**config.mk**
```make
export PLATFORM = asap7
export DESIGN_NAME = issue_stage
export DESIGN_NICKNAME = d
export VERILOG_FILES = /design/src/rtl/len5_pkg.sv /design/src/rtl/issue_stage.sv
export SDC_FILE = /design/constraint.sdc
export NUM_CORES = 1
export LEC_CHECK = 0
export BUFFER_PORTS_ARGS = -buffer_cell BUFx4_ASAP7_75t_R
export CAP_MARGIN = 25
export CORE_AREA = 1 1 13.4 13.6
export CORNER = TC
export DETAILED_ROUTE_END_ITERATION = 10
export DIE_AREA = 0 0 14.4 14.6
export PLACE_DENSITY_LB_ADDON = 0.2
export SLEW_MARGIN = 15
export SYNTH_ARGS = -nofsm -noshare
export SYNTH_HDL_FRONTEND = slang
export SYNTH_SLANG_ARGS = --single-unit
```
**constraint.sdc**
```tcl
# times in ps, capacitances in fF
create_clock -name clk_i -period 645 [get_ports clk_i]
set_input_delay 129 -clock clk_i [delete_from_list [all_inputs] [get_ports clk_i]]
set_output_delay 129 -clock clk_i [all_outputs]
set_load 10 [all_outputs]
```
**src/rtl/len5_pkg.sv**
```systemverilog
// Shared types for the LEN5 front-end/back-end boundary.
package len5_pkg;

  localparam int EXCEPT_TYPE_LEN = 4;

  typedef logic [EXCEPT_TYPE_LEN-1:0] except_code_t;

  // Exception codes follow the RISC-V mcause numbering.
  localparam except_code_t E_I_ADDR_MISALIGNED   = 4'd0;
  localparam except_code_t E_I_ACCESS_FAULT      = 4'd1;
  localparam except_code_t E_ILLEGAL_INSTRUCTION = 4'd2;

  // Reservation-station slots on the one-hot rs_valid_o / rs_ready_i vectors.
  localparam int UNIT_ALU = 0;
  localparam int UNIT_BU  = 1;
  localparam int UNIT_LSU = 2;
  localparam int UNIT_SYS = 3;

endpackage

```
**src/rtl/issue_stage.sv**
```systemverilog
// Issue stage: takes the head of the issue queue, classifies it by major
// opcode and allocates it atomically in the ROB and one reservation station.
// A small FSM serialises SYSTEM/MISC-MEM instructions and blocks issue after
// an excepting instruction until the pipeline is flushed.
module issue_stage
  import len5_pkg::*;
#(
  parameter int XLEN        = 64,
  parameter int ILEN        = 32,
  parameter int ROB_IDX_LEN = 4
) (
  input  logic                   clk_i,
  input  logic                   rst_i,
  input  logic                   flush_i,

  // Issue queue side
  input  logic                   iq_valid_i,
  output logic                   iq_ready_o,
  input  logic [XLEN-1:0]        iq_curr_pc_i,
  input  logic [ILEN-1:0]        iq_instruction_i,
  input  logic [XLEN-1:0]        iq_pred_target_i,
  input  logic                   iq_pred_taken_i,
  input  logic                   iq_except_raised_i,
  input  except_code_t           iq_except_code_i,

  // Reorder buffer side
  output logic                   rob_valid_o,
  input  logic                   rob_ready_i,
  input  logic [ROB_IDX_LEN-1:0] rob_idx_i,
  input  logic                   rob_empty_i,
  output logic [XLEN-1:0]        rob_pc_o,
  output logic                   rob_res_ready_o,
  output logic                   rob_except_raised_o,
  output except_code_t           rob_except_code_o,

  // Reservation stations side: [0] ALU, [1] BU, [2] LSU, [3] SYS
  output logic [3:0]             rs_valid_o,
  input  logic [3:0]             rs_ready_i,
  output logic [ILEN-1:0]        rs_instruction_o,
  output logic [XLEN-1:0]        rs_pc_o,
  output logic [XLEN-1:0]        rs_pred_target_o,
  output logic                   rs_pred_taken_o,
  output logic [ROB_IDX_LEN-1:0] rs_rob_idx_o
);

  // Major opcodes (instr[6:0])
  localparam logic [6:0] OP_OP        = 7'b0110011;
  localparam logic [6:0] OP_OP_IMM    = 7'b0010011;
  localparam logic [6:0] OP_OP_32     = 7'b0111011;
  localparam logic [6:0] OP_OP_IMM_32 = 7'b0011011;
  localparam logic [6:0] OP_LUI       = 7'b0110111;
  localparam logic [6:0] OP_AUIPC     = 7'b0010111;
  localparam logic [6:0] OP_BRANCH    = 7'b1100011;
  localparam logic [6:0] OP_JAL       = 7'b1101111;
  localparam logic [6:0] OP_JALR      = 7'b1100111;
  localparam logic [6:0] OP_LOAD      = 7'b0000011;
  localparam logic [6:0] OP_STORE     = 7'b0100011;
  localparam logic [6:0] OP_SYSTEM    = 7'b1110011;
  localparam logic [6:0] OP_MISC_MEM  = 7'b0001111;

  typedef enum logic [1:0] {
    NORMAL       = 2'd0,
    SERIAL_GUARD = 2'd1,
    SERIAL_DRAIN = 2'd2,
    EXCEPT_STALL = 2'd3
  } state_t;

  state_t       state;
  state_t       next_state;

  logic [3:0]   unit_sel;
  logic         illegal;
  logic         except_any;
  except_code_t except_code;
  logic         unit_ready;
  logic         sys_ok;
  logic         fire;

  // One-hot target unit for a major opcode; all zeros means no unit accepts it.
  function automatic logic [3:0] decode_unit(input logic [6:0] opcode);
    logic [3:0] sel;
    sel = 4'b0000;
    case (opcode)
      OP_OP, OP_OP_IMM, OP_OP_32, OP_OP_IMM_32, OP_LUI, OP_AUIPC:
        sel[UNIT_ALU] = 1'b1;
      OP_BRANCH, OP_JAL, OP_JALR:
        sel[UNIT_BU] = 1'b1;
      OP_LOAD, OP_STORE:
        sel[UNIT_LSU] = 1'b1;
      OP_SYSTEM, OP_MISC_MEM:
        sel[UNIT_SYS] = 1'b1;
      default:
        sel = 4'b0000;
    endcase
    return sel;
  endfunction

  // Classify the head instruction and resolve which exception, if any, it carries.
  always_comb begin
    unit_sel    = decode_unit(iq_instruction_i[6:0]);
    illegal     = (unit_sel == 4'b0000) || (iq_instruction_i[1:0] != 2'b11);
    // A fetch fault is older than the decode and keeps its own code.
    except_any  = iq_except_raised_i | illegal;
    except_code = iq_except_raised_i ? iq_except_code_i : E_ILLEGAL_INSTRUCTION;
    // Only the ready of the selected station matters; the valids never feed it.
    unit_ready  = |(unit_sel & rs_ready_i);
    sys_ok      = ~unit_sel[UNIT_SYS] | rob_empty_i;
  end

  // Dispatch handshake and next-state logic; one fire term drives every
  // valid/ready so the ROB and the RS are never partially allocated.
  always_comb begin
    fire       = 1'b0;
    iq_ready_o = 1'b0;
    rob_valid_o = 1'b0;
    rs_valid_o = 4'b0000;
    next_state = state;

    case (state)
      NORMAL: begin
        if (!flush_i && !rst_i) begin
          if (except_any) begin
            fire = iq_valid_i & rob_ready_i;
          end else begin
            fire = iq_valid_i & rob_ready_i & unit_ready & sys_ok;
          end
        end
        iq_ready_o  = fire;
        rob_valid_o = fire;
        rs_valid_o  = except_any ? 4'b0000 : (unit_sel & {4{fire}});
        if (fire) begin
          if (except_any) begin
            next_state = EXCEPT_STALL;
          end else if (unit_sel[UNIT_SYS]) begin
            next_state = SERIAL_DRAIN;
          end
        end
      end
      // The ROB only reflects the serialising instruction one cycle later,
      // so the first stall cycle never looks at rob_empty_i.
      SERIAL_DRAIN: begin
        next_state = SERIAL_GUARD;
      end
      SERIAL_GUARD: begin
        if (rob_empty_i) begin
          next_state = NORMAL;
        end
      end
      EXCEPT_STALL: begin
        next_state = EXCEPT_STALL;
      end
      default: begin
        next_state = NORMAL;
      end
    endcase

    if (flush_i) begin
      next_state = NORMAL;
    end
  end

  // State register; reset is asynchronous so a stall can be abandoned mid-cycle.
  always_ff @(posedge clk_i or posedge rst_i) begin
    if (rst_i) begin
      state <= NORMAL;
    end else begin
      state <= next_state;
    end
  end

  // Data pass-through to ROB and reservation stations; only the valids qualify it.
  always_comb begin
    rob_pc_o            = iq_curr_pc_i;
    rob_res_ready_o     = except_any;
    rob_except_raised_o = except_any;
    rob_except_code_o   = except_any ? except_code : '0;
    rs_instruction_o    = iq_instruction_i;
    rs_pc_o             = iq_curr_pc_i;
    rs_pred_target_o    = iq_pred_target_i;
    rs_pred_taken_o     = iq_pred_taken_i;
    rs_rob_idx_o        = rob_idx_i;
  end

endmodule
```
==> results of run 1 <==
worst max-delay path: stages:
cell     delay, ps
BUFx4           25
AND4x2          21
OA211x2         40
AO222x2         46
OA221x2         35
AO21x2          32
AND2x2          23
BUFx4           35
stage by stage:
| stage | total power (uW) | setup WS (ps) |
|---|---|---|
| floorplan | 114 | 112 |
| global placement | 17.5 | 128 |
| detailed placement | 17.3 | 126 |
| CTS | 27.6 | 126 |
| global route | 28.6 | 118 |
| finish | 27.3 | 126 |
layout make-up:
type | instances | area (sq um) | area share [%]
flip-flops and latches | 2 | 0.758 | 6.36
multi-input cells | 34 | 3.65 | 30.6
repair buffers | 40 | 4.08 | 34.3
tie cells | 2 | 0.0875 | 0.734
clock buffers | 3 | 0.306 | 2.57
inverters | 8 | 0.350 | 2.94
well taps | 92 | 2.68 | 22.5
layer usage:
metal / GRT usage, % / share of wire, %
M7: 0.302 / 0.70
M6: 2.61 / 7.7
M5: 4.62 / 28
M4: 3.74 / 26
M3: 2.20 / 16
M2: 3.55 / 21
cell usage in the layout, fill, tap and decap left out, drive strengths merged, types with 2 or more instances in the layout:
cell       count
BUF           43
NOR2           6
TIEHI          2
AND5           2
OA21           2
DFFASRHQN      2
AND3           6
AND2           6
INV            8
AND4           2
path summary, 6_finish.rpt:
check                                     from         end  slack, ps  cells after the start
setup / recovery           iq_instruction_i[6]  iq_ready_o        126                      8
hold / removal                        state[0]    state[1]         79                      2
setup reg to reg                      state[0]    state[1]        430                      4
hold reg to reg                       state[0]    state[1]         79                      2
max in group asynchronous                rst_i    state[1]        538                      2
min in group asynchronous                rst_i    state[0]         94                      2
power groups by stage:
| stage | registers [uW] | clock network [uW] | logic (uW) |
|---|---|---|---|
| after floorplan | 2.51 | 0 | 112 |
| after CTS | 2.51 | 10.3 | 14.8 |
| after detailed placement | 2.54 | 0 | 14.8 |
| after global placement | 2.54 | 0 | 14.9 |
| final | 2.51 | 10.1 | 14.6 |
| after global routing | 2.53 | 10.9 | 15.2 |
cells by family (layout without fill, tap and decap cells):
logic type      Yosys count  count (layout)  synth area share, %
compound gates           10              10                 6.60
buf+inv                 239              51                 79.4
flops                     2               2                 3.50
other cells               1               2                0.202
simple gates             24              24                 10.2
synth_stat cells (2+ instances only):
cell,count,area [sq um]
AND3x1,6,0.525
INVx1,8,0.350
BUFx2,231,16.8
DFFASRHQNx1,2,0.758
AND5x1,2,0.233
NOR2x1,6,0.525
OA21x2,2,0.204
AND2x2,6,0.525
AND4x2,2,0.233
==> flow_summary.json, run 1 <==
{
  "worstSetupPathType": "input port to output port",
  "grt_pass1_wl_microns": 707,
  "fin_nets": 271,
  "fin_crit_ps": 519,
  "dieArea_sq_um": 210,
  "fmaxAchievable_mhz": 1930,
  "arrival_ps": 390,
  "p_int_uw": 16.9,
  "synth-main-ff-cell": "DFFASRHQNx1",
  "ys_seq_area_share_pct": 3.50,
  "top_regs": "state: 2 flops",
  "cp-end-kind": "output port",
  "cts_tree": "done",
  "place_area_sq_um": 11.6,
  "final.period_utilization_pct": 80.4,
  "rsz0062_at_grt": "false",
  "viasPerCell": 5.82,
  "synth_seq_cells": 2,
  "wl_m3_microns": 93,
  "postLayoutCellArea_sq_um": 11.9,
  "clk_path_buf_depth": 2,
  "max-cap-violations": 0,
  "whs_ps": 79.0,
  "overflow": 0,
  "hold_violations": 0,
  "core_area_sq_um": 154,
  "die_w_microns": 14.4,
  "setup_tns_ps": 0,
  "setup_viol": 0,
  "drive_above_1_share_pct": 66.3,
  "dr.pass1.iters": 2,
  "p_leak_uw": 0.0101,
  "fill_cells": 603,
  "drcViolationCount": 0,
  "relSlewSlack_pct": 86.8,
  "syn_to_final_growth_pct": -44.9,
  "io_buffers": 40,
  "peakVddDrop_mv": 0.307,
  "hp-class": "flop to flop",
  "regMostFlops": "state",
  "drt_iter0_markers": 7,
  "avgRoutedWirePerCell_microns": 3.16,
  "synth_area_per_cell_sq_um": 0.0784,
  "power_frac_seq_pct": 9.2,
  "clkSlewWorstSetupHoldPaths_ps": 9,
  "grt_pass1_vias": 991,
  "crit_required_ps": 516,
  "drt-total-wl_microns": 572,
  "largest_register_ffs": 2,
  "power_frac_comb_pct": 53.7,
  "yosysUniqueCellTypes": 20,
  "cts-hold-fix-buffers": 0,
  "switching_share_pct": 38.0,
  "row_count": 46,
  "grtUsageTotal_pct": 2.96,
  "cts_buffers": 3,
  "m4_length_microns": 149,
  "slew_violations": 0,
  "power_density_nw_per_um2": 2290,
  "fin_util_pct": 7.76,
  "yosysWarningCount": 1,
  "cts.repair.resized": 0,
  "vias": 1053,
  "dp.final_hpwl_microns": 490,
  "cp-start-kind": "input port",
  "gp_congestion": 0.509,
  "clkSinkCount": 2,
  "n_antenna_cell": 0,
  "root_buffer": "BUFx4",
  "postCtsSetupRepairBufs": 0,
  "skew_ps": 0.537,
  "power_switching_uw": 10.4,
  "pin_count": 421,
  "dp_cells": 178,
  "fin_cells": 181,
  "crit_fanout": 5,
  "outcome": "finished, final reports clean",
  "clk_latency_ps": 43,
  "wirelength_m2_microns": 121,
  "ant_nets": 0,
  "worstMarginPinSlew_ps": 42.3,
  "die_height_microns": 14.6,
  "initial_core_util_pct": 14.1,
  "async_flop_share_pct": 100,
  "clkPwrFrac_pct": 37.1,
  "syn_inst": 276,
  "grt_max_degree": 6,
  "htree_levels": 1,
  "syn_area_sq_um": 21.6
}
Power figures use the tool's default switching activity.
==> inputs of run 2 (changes only) <==
--- a/config.mk
+++ b/config.mk
@@ -5,6 +5,7 @@
 export SDC_FILE = /design/constraint.sdc
 export NUM_CORES = 1
 export LEC_CHECK = 0
+export ABC_AREA = 1
 export BUFFER_PORTS_ARGS = -buffer_cell BUFx4_ASAP7_75t_R
 export CAP_MARGIN = 25
 export CORE_AREA = 1 1 13.4 13.6
==> constraint.sdc (replaced) <==
# times in ps, capacitances in fF
create_clock -name clk_i -period 535 [get_ports clk_i]
set_input_delay 107 -clock clk_i [delete_from_list [all_inputs] [get_ports clk_i]]
set_output_delay 107 -clock clk_i [all_outputs]
set_load 10 [all_outputs]
==> flow_summary.json, run 2 <==
{
  "layout_commonest_cell": "BUFx4",
  "multi_input_area_sq_um": 5.82,
  "drive_above_1_share_pct": 61.6,
  "yosys.area.top_type": "BUFx2",
  "grt_max_degree": 6,
  "switching_share_pct": 43.5,
  "synth_seq_cells": 2,
  "clkPwrFrac_pct": 27.6,
  "setup_tns_ps": 0,
  "register_area_sq_um": 0.758,
  "crit_path_end": "rs_valid_o[3]",
  "yosysUniqueCellTypes": 24,
  "wl_m3_microns": 98,
  "postCtsSetupRepairBufs": 0,
  "top_regs": "state: 2 flops",
  "clk_path_buf_depth": 2,
  "hp-class": "input port to async pin",
  "final_cell_mix": "BUFx4, INVx1, NAND2x2, NAND3x1",
  "rsz0062_at_grt": "false",
  "cp_slowest_cell": "BUFx4",
  "r2r_slack_ps": 358,
  "syn_to_final_growth_pct": -40.0,
  "synth.most_common_cell": "BUFx2",
  "viasPerCell": 5.47,
  "crit_start": "iq_instruction_i[1]",
  "fmaxAchievable_mhz": 2200,
  "grtUsageTotal_pct": 2.72,
  "path_cells": "BUFx4, NAND2x2, NOR2x2, NAND2x2, NAND2x1, OAI21x1, NAND2x2, AOI21x1, AND2x4, INVx4, NOR2x2, BUFx4",
  "drt_iter0_markers": 17,
  "cts-hold-fix-buffers": 0,
  "ant_nets": 0,
  "synth-main-ff-cell": "DFFASRHQNx1",
  "grt_pass1_vias": 1042,
  "syn_area_sq_um": 24.3,
  "crit_path_max_incr_delay_ps": 34,
  "dp.final_hpwl_microns": 453,
  "overflow": 0,
  "crit_cells": 12,
  "skew_ps": 0.530,
  "p_int_uw": 26.0,
  "power_switching_uw": 20.0,
  "clkSlewWorstSetupHoldPaths_ps": 9,
  "cp-end-kind": "output port",
  "yosysWarningCount": 1,
  "crit_required_ps": 428,
  "synth_top_area_share_pct": 69.3,
  "fin_nets": 294,
  "syn_inst": 299,
  "grt_pass1_wl_microns": 678,
  "fin_cells": 204,
  "peakVddDrop_mv": 0.355,
  "pin_count": 421,
  "power_frac_seq_pct": 14.0,
  "vias": 1115,
  "synth_area_per_cell_sq_um": 0.0813,
  "initial_core_util_pct": 15.8,
  "core_area_sq_um": 154,
  "regMostFlops": "state",
  "dieArea_sq_um": 210,
  "hold_violations": 0,
  "n_antenna_cell": 0,
  "cts.repair.resized": 0,
  "r2r_end": "state[0]",
  "postLayoutCellArea_sq_um": 14.6,
  "place_area_sq_um": 14.3,
  "row_count": 46,
  "crit_family": "simple AND/OR/NAND/NOR gates",
  "io_buffers": 40,
  "drcViolationCount": 0,
  "m4_length_microns": 107,
  "r2r_cells": 4,
  "cts_buffers": 3,
  "largest_register_ffs": 2,
  "die_w_microns": 14.4,
  "ys_seq_area_share_pct": 3.12,
  "synthTopCellsByCount": "BUFx2, INVx1, NAND2x2, NAND3x1",
  "arrival_ps": 348,
  "dp_cells": 201,
  "crit_fanout": 4,
  "htree_levels": 1,
  "power_frac_comb_pct": 58.3,
  "drt-total-wl_microns": 533,
  "dr.pass1.iters": 2,
  "slew_violations": 0,
  "r2r_start": "state[1]",
  "async_flop_share_pct": 100,
  "max-cap-violations": 0,
  "die_height_microns": 14.6,
  "fill_cells": 607,
  "root_buffer": "BUFx4",
  "crit_buf_inv": 3,
  "relSlewSlack_pct": 85.5,
  "final.period_utilization_pct": 85.1,
  "outcome": "finished, final reports clean",
  "cp-start-kind": "input port",
  "avgRoutedWirePerCell_microns": 2.61,
  "setup_viol": 0,
  "p_leak_uw": 0.0123,
  "worstSetupPathType": "input port to output port",
  "crit_top_cell": "NAND2x2",
  "power_density_nw_per_um2": 3160,
  "worstMarginPinSlew_ps": 46.3,
  "synth.area.top_cells": "BUFx2, NAND3x1, NAND2x2",
  "fin_crit_ps": 455,
  "cts_tree": "done",
  "gp_congestion": 0.506,
  "wirelength_m2_microns": 138,
  "whs_ps": 70.9,
  "clkSinkCount": 2,
  "clk_latency_ps": 43
}
[run 2: cells by family (layout without fill, tap and decap cells)]
group                  Yosys count  count (layout)  share of synthesized area (%)
other                            1               2                          0.180
and+or+nand+nor                 34              34                           17.8
DFF                              2               2                           3.12
AOI/OAI and AO/OA               14              14                           6.12
buffers and inverters          248              60                           72.8
[run 2: routing by layer]
layer,GRT usage [%],up-vias
M1,-,301
M2,4.22,333
M3,2.38,109
M4,2.36,245
M5,2.73,123
M6,4.33,4
M7,0,-
[run 2: final cells by class]
type / instances / share of cell area, %
clock buffer: 3 / 2.10
inverter: 17 / 5.80
multi-input combinational: 48 / 39.9
sequential: 2 / 5.20
tap: 92 / 18.4
tie: 2 / 0.600
timing repair buffer: 40 / 28.0
[run 2: worst min-delay path by stage]
| stage | endpoint | slack [ps] | cells past startpoint | start |
|---|---|---|---|---|
| 3_3_place_gp | state[1] | 87 | 2 | state[0] |
| 5_1_grt | state[1] | 72 | 2 | rst_i |
| 6_report | state[0] | 71 | 2 | rst_i |
| 4_1_cts | state[0] | 71 | 2 | rst_i |
| 3_5_place_dp | state[1] | 85 | 2 | state[0] |
| 2_1_floorplan | state[1] | 79 | 2 | state[0] |
[run 2: per-stage QoR]
step	utilization [%]	worst slack (ps)	power [uW]
after global routing	9.49	65.7	47.8
after detailed placement	9.29	75.4	33.6
final	9.49	80.0	46.0
after floorplan	-	117	149
after CTS	9.49	75.0	46.6
after global placement	9.29	77.4	34.0
[run 2: power groups by stage]
stage	Sequential (uW)	Clock (uW)	Combinational [uW]
2_1_floorplan	6.23	0	143
3_3_place_gp	6.62	0	27.4
3_5_place_dp	6.48	0	27.1
4_1_cts	6.50	13.0	27.2
5_1_grt	6.66	13.3	27.9
6_report	6.45	12.7	26.8
[run 2: worst register-to-register path, stage by stage, from the launching register on]
cell and delay (ps):
DFFASRHQNx1 71, AND2x2 39, NAND2x1 16, AOI21x1 17, OAI21x1 16
==> inputs of run 3 (changes only) <==
--- a/config.mk
+++ b/config.mk
@@ -13,7 +13,7 @@
 export DETAILED_ROUTE_END_ITERATION = 10
 export DIE_AREA = 0 0 14.4 14.6
 export PLACE_DENSITY_LB_ADDON = 0.2
-export SLEW_MARGIN = 15
+export SLEW_MARGIN = 20
 export SYNTH_ARGS = -nofsm -noshare
 export SYNTH_HDL_FRONTEND = slang
 export SYNTH_SLANG_ARGS = --single-unit
==> constraint.sdc (replaced) <==
# times in ps, capacitances in fF
create_clock -name clk_i -period 438 [get_ports clk_i]
set_input_delay 87.6 -clock clk_i [delete_from_list [all_inputs] [get_ports clk_i]]
set_output_delay 87.6 -clock clk_i [all_outputs]
set_load 10 [all_outputs]
==> flow_summary.json, run 3 (synthesis gave the netlist of run 2 again) <==
{
  "path_cells": "BUFx4, NAND2x2, NOR2x2, NAND2x2, NAND2x1, OAI21x1, NAND2x2, AOI21x1, AND2x4, INVx4, NOR2x2, BUFx4",
  "skew_ps": 0.493,
  "n_antenna_cell": 0,
  "wl_m3_microns": 100,
  "r2r_cells": 4,
  "use_m4_pct": 2.41,
  "outcome": "finished, final reports clean",
  "r2r_end": "state[0]",
  "cts_tree": "done",
  "fmaxAchievable_mhz": 2400,
  "final.period_utilization_pct": 95.2,
  "crit_top_cell": "NAND2x2",
  "r2r_slack_ps": 262,
  "fin_crit_ps": 417,
  "syn_to_final_growth_pct": -40.0,
  "hp-class": "input port to async pin",
  "power_uw": 55.4,
  "cp-end-kind": "output port",
  "grtUsagem2_pct": 4.40,
  "final.setup.worst_slack_ps": 21.0,
  "dieArea_sq_um": 210,
  "arrival_ps": 329,
  "row_count": 46,
  "pin_count": 421,
  "gp_congestion": 0.506,
  "fin_cells": 204,
  "layout_commonest_cell": "BUFx4",
  "io_buffers": 40,
  "grt_pass1_wl_microns": 688,
  "overflow": 0,
  "cts.repair.resized": 0,
  "vias": 1110,
  "root_buffer": "BUFx4",
  "drcViolationCount": 0,
  "hold_violations": 0,
  "grt_max_degree": 6,
  "crit_required_ps": 350,
  "cp-start-kind": "input port",
  "max-cap-violations": 0,
  "die_height_microns": 14.6,
  "m4_length_microns": 103,
  "p_leak_uw": 0.0123,
  "slew_violations": 0,
  "grt.m3_usage_pct": 2.42,
  "core_area_sq_um": 154,
  "htree_levels": 1,
  "fin_nets": 294,
  "grtUsageTotal_pct": 2.77,
  "worstSetupPathType": "input port to output port",
  "clkSlewWorstSetupHoldPaths_ps": 9,
  "final_cell_mix": "BUFx4, INVx1, NAND2x2, NAND3x1",
  "rsz0062_at_grt": "false",
  "pre_cts_ws_ps": 18.8,
  "grt_pass1_vias": 1066,
  "initial_core_util_pct": 15.8,
  "clkSinkCount": 2,
  "cp_slowest_cell": "BUFx4",
  "clk_path_buf_depth": 2,
  "cts-hold-fix-buffers": 0,
  "crit_fanout": 4,
  "largest_register_ffs": 2,
  "setup_viol": 0,
  "dp_cells": 201,
  "power_density_nw_per_um2": 3800,
  "crit_path_max_incr_delay_ps": 34,
  "die_w_microns": 14.4,
  "r2r_start": "state[1]",
  "drive_above_1_share_pct": 61.6,
  "busiest_layer": "M2",
  "drt_iter0_markers": 7,
  "viasPerCell": 5.44,
  "clk_latency_ps": 43,
  "postCtsSetupRepairBufs": 0,
  "drt-total-wl_microns": 528,
  "setup_tns_ps": 0,
  "worstMarginPinSlew_ps": 44.9,
  "dr.pass1.iters": 2,
  "crit_start": "iq_instruction_i[1]",
  "ant_nets": 0,
  "relSlewSlack_pct": 86.0,
  "peakVddDrop_mv": 0.499,
  "whs_ps": 52.2,
  "top_regs": "state: 2 flops",
  "avgRoutedWirePerCell_microns": 2.59,
  "cts_buffers": 3,
  "dp.final_hpwl_microns": 454,
  "regMostFlops": "state",
  "wirelength_m2_microns": 136
}
-- run 3: cell counts in the layout (fill, tap and decap cells not counted) --
No cell type changed its count.
-- run 3: worst max path at each step --
stage,endpoint,slack (ps),depth (start not counted)
floorplan,rob_valid_o,59,9
global placement,rs_valid_o[1],19,10
detailed placement,rs_valid_o[1],19,10
CTS,rs_valid_o[1],18,10
global route,rs_valid_o[1],7,11
finish,rs_valid_o[3],21,12
-- run 3: power by group --
| group | internal [uW] | switching (uW) | leakage, uW | total, uW |
|---|---|---|---|---|
| clock | 12.1 | 2.77 | 0.000358 | 14.9 |
| sequential | 6.33 | 1.50 | 0.000327 | 7.82 |
| combinational | 13.3 | 19.4 | 0.0116 | 32.8 |
-- run 3: per-layer routing --
metal | vias up | share of wire [%]
M1 | 301 | -
M2 | 330 | 26
M3 | 114 | 19
M4 | 231 | 20
M5 | 128 | 22
M6 | 6 | 14
M7 | - | 0
-- run 3: stage by stage --
step / cell area, sq um / utilization, %
floorplan: 24.3 / -
global placement: 14.3 / 9.29
detailed placement: 14.3 / 9.29
CTS: 14.6 / 9.49
global route: 14.6 / 9.49
finish: 14.6 / 9.49
-- run 3: cell type report --
| type | count | area, sq um |
|---|---|---|
| Tap cell | 92 | 2.68 |
| Sequential cell | 2 | 0.758 |
| Tie cell | 2 | 0.0875 |
| Multi-Input combinational cell | 48 | 5.82 |
| Fill cell | 632 | 139 |
| Timing Repair Buffer | 40 | 4.08 |
| Inverter | 17 | 0.846 |
| Clock buffer | 3 | 0.306 |
-- run 3: worst max-delay path: cells and delay by family --
kind | cells | cell delay (ps)
AOI/OAI and AO/OA | 2 | 49
and+or+nand+nor | 7 | 121
buffers and inverters | 3 | 67
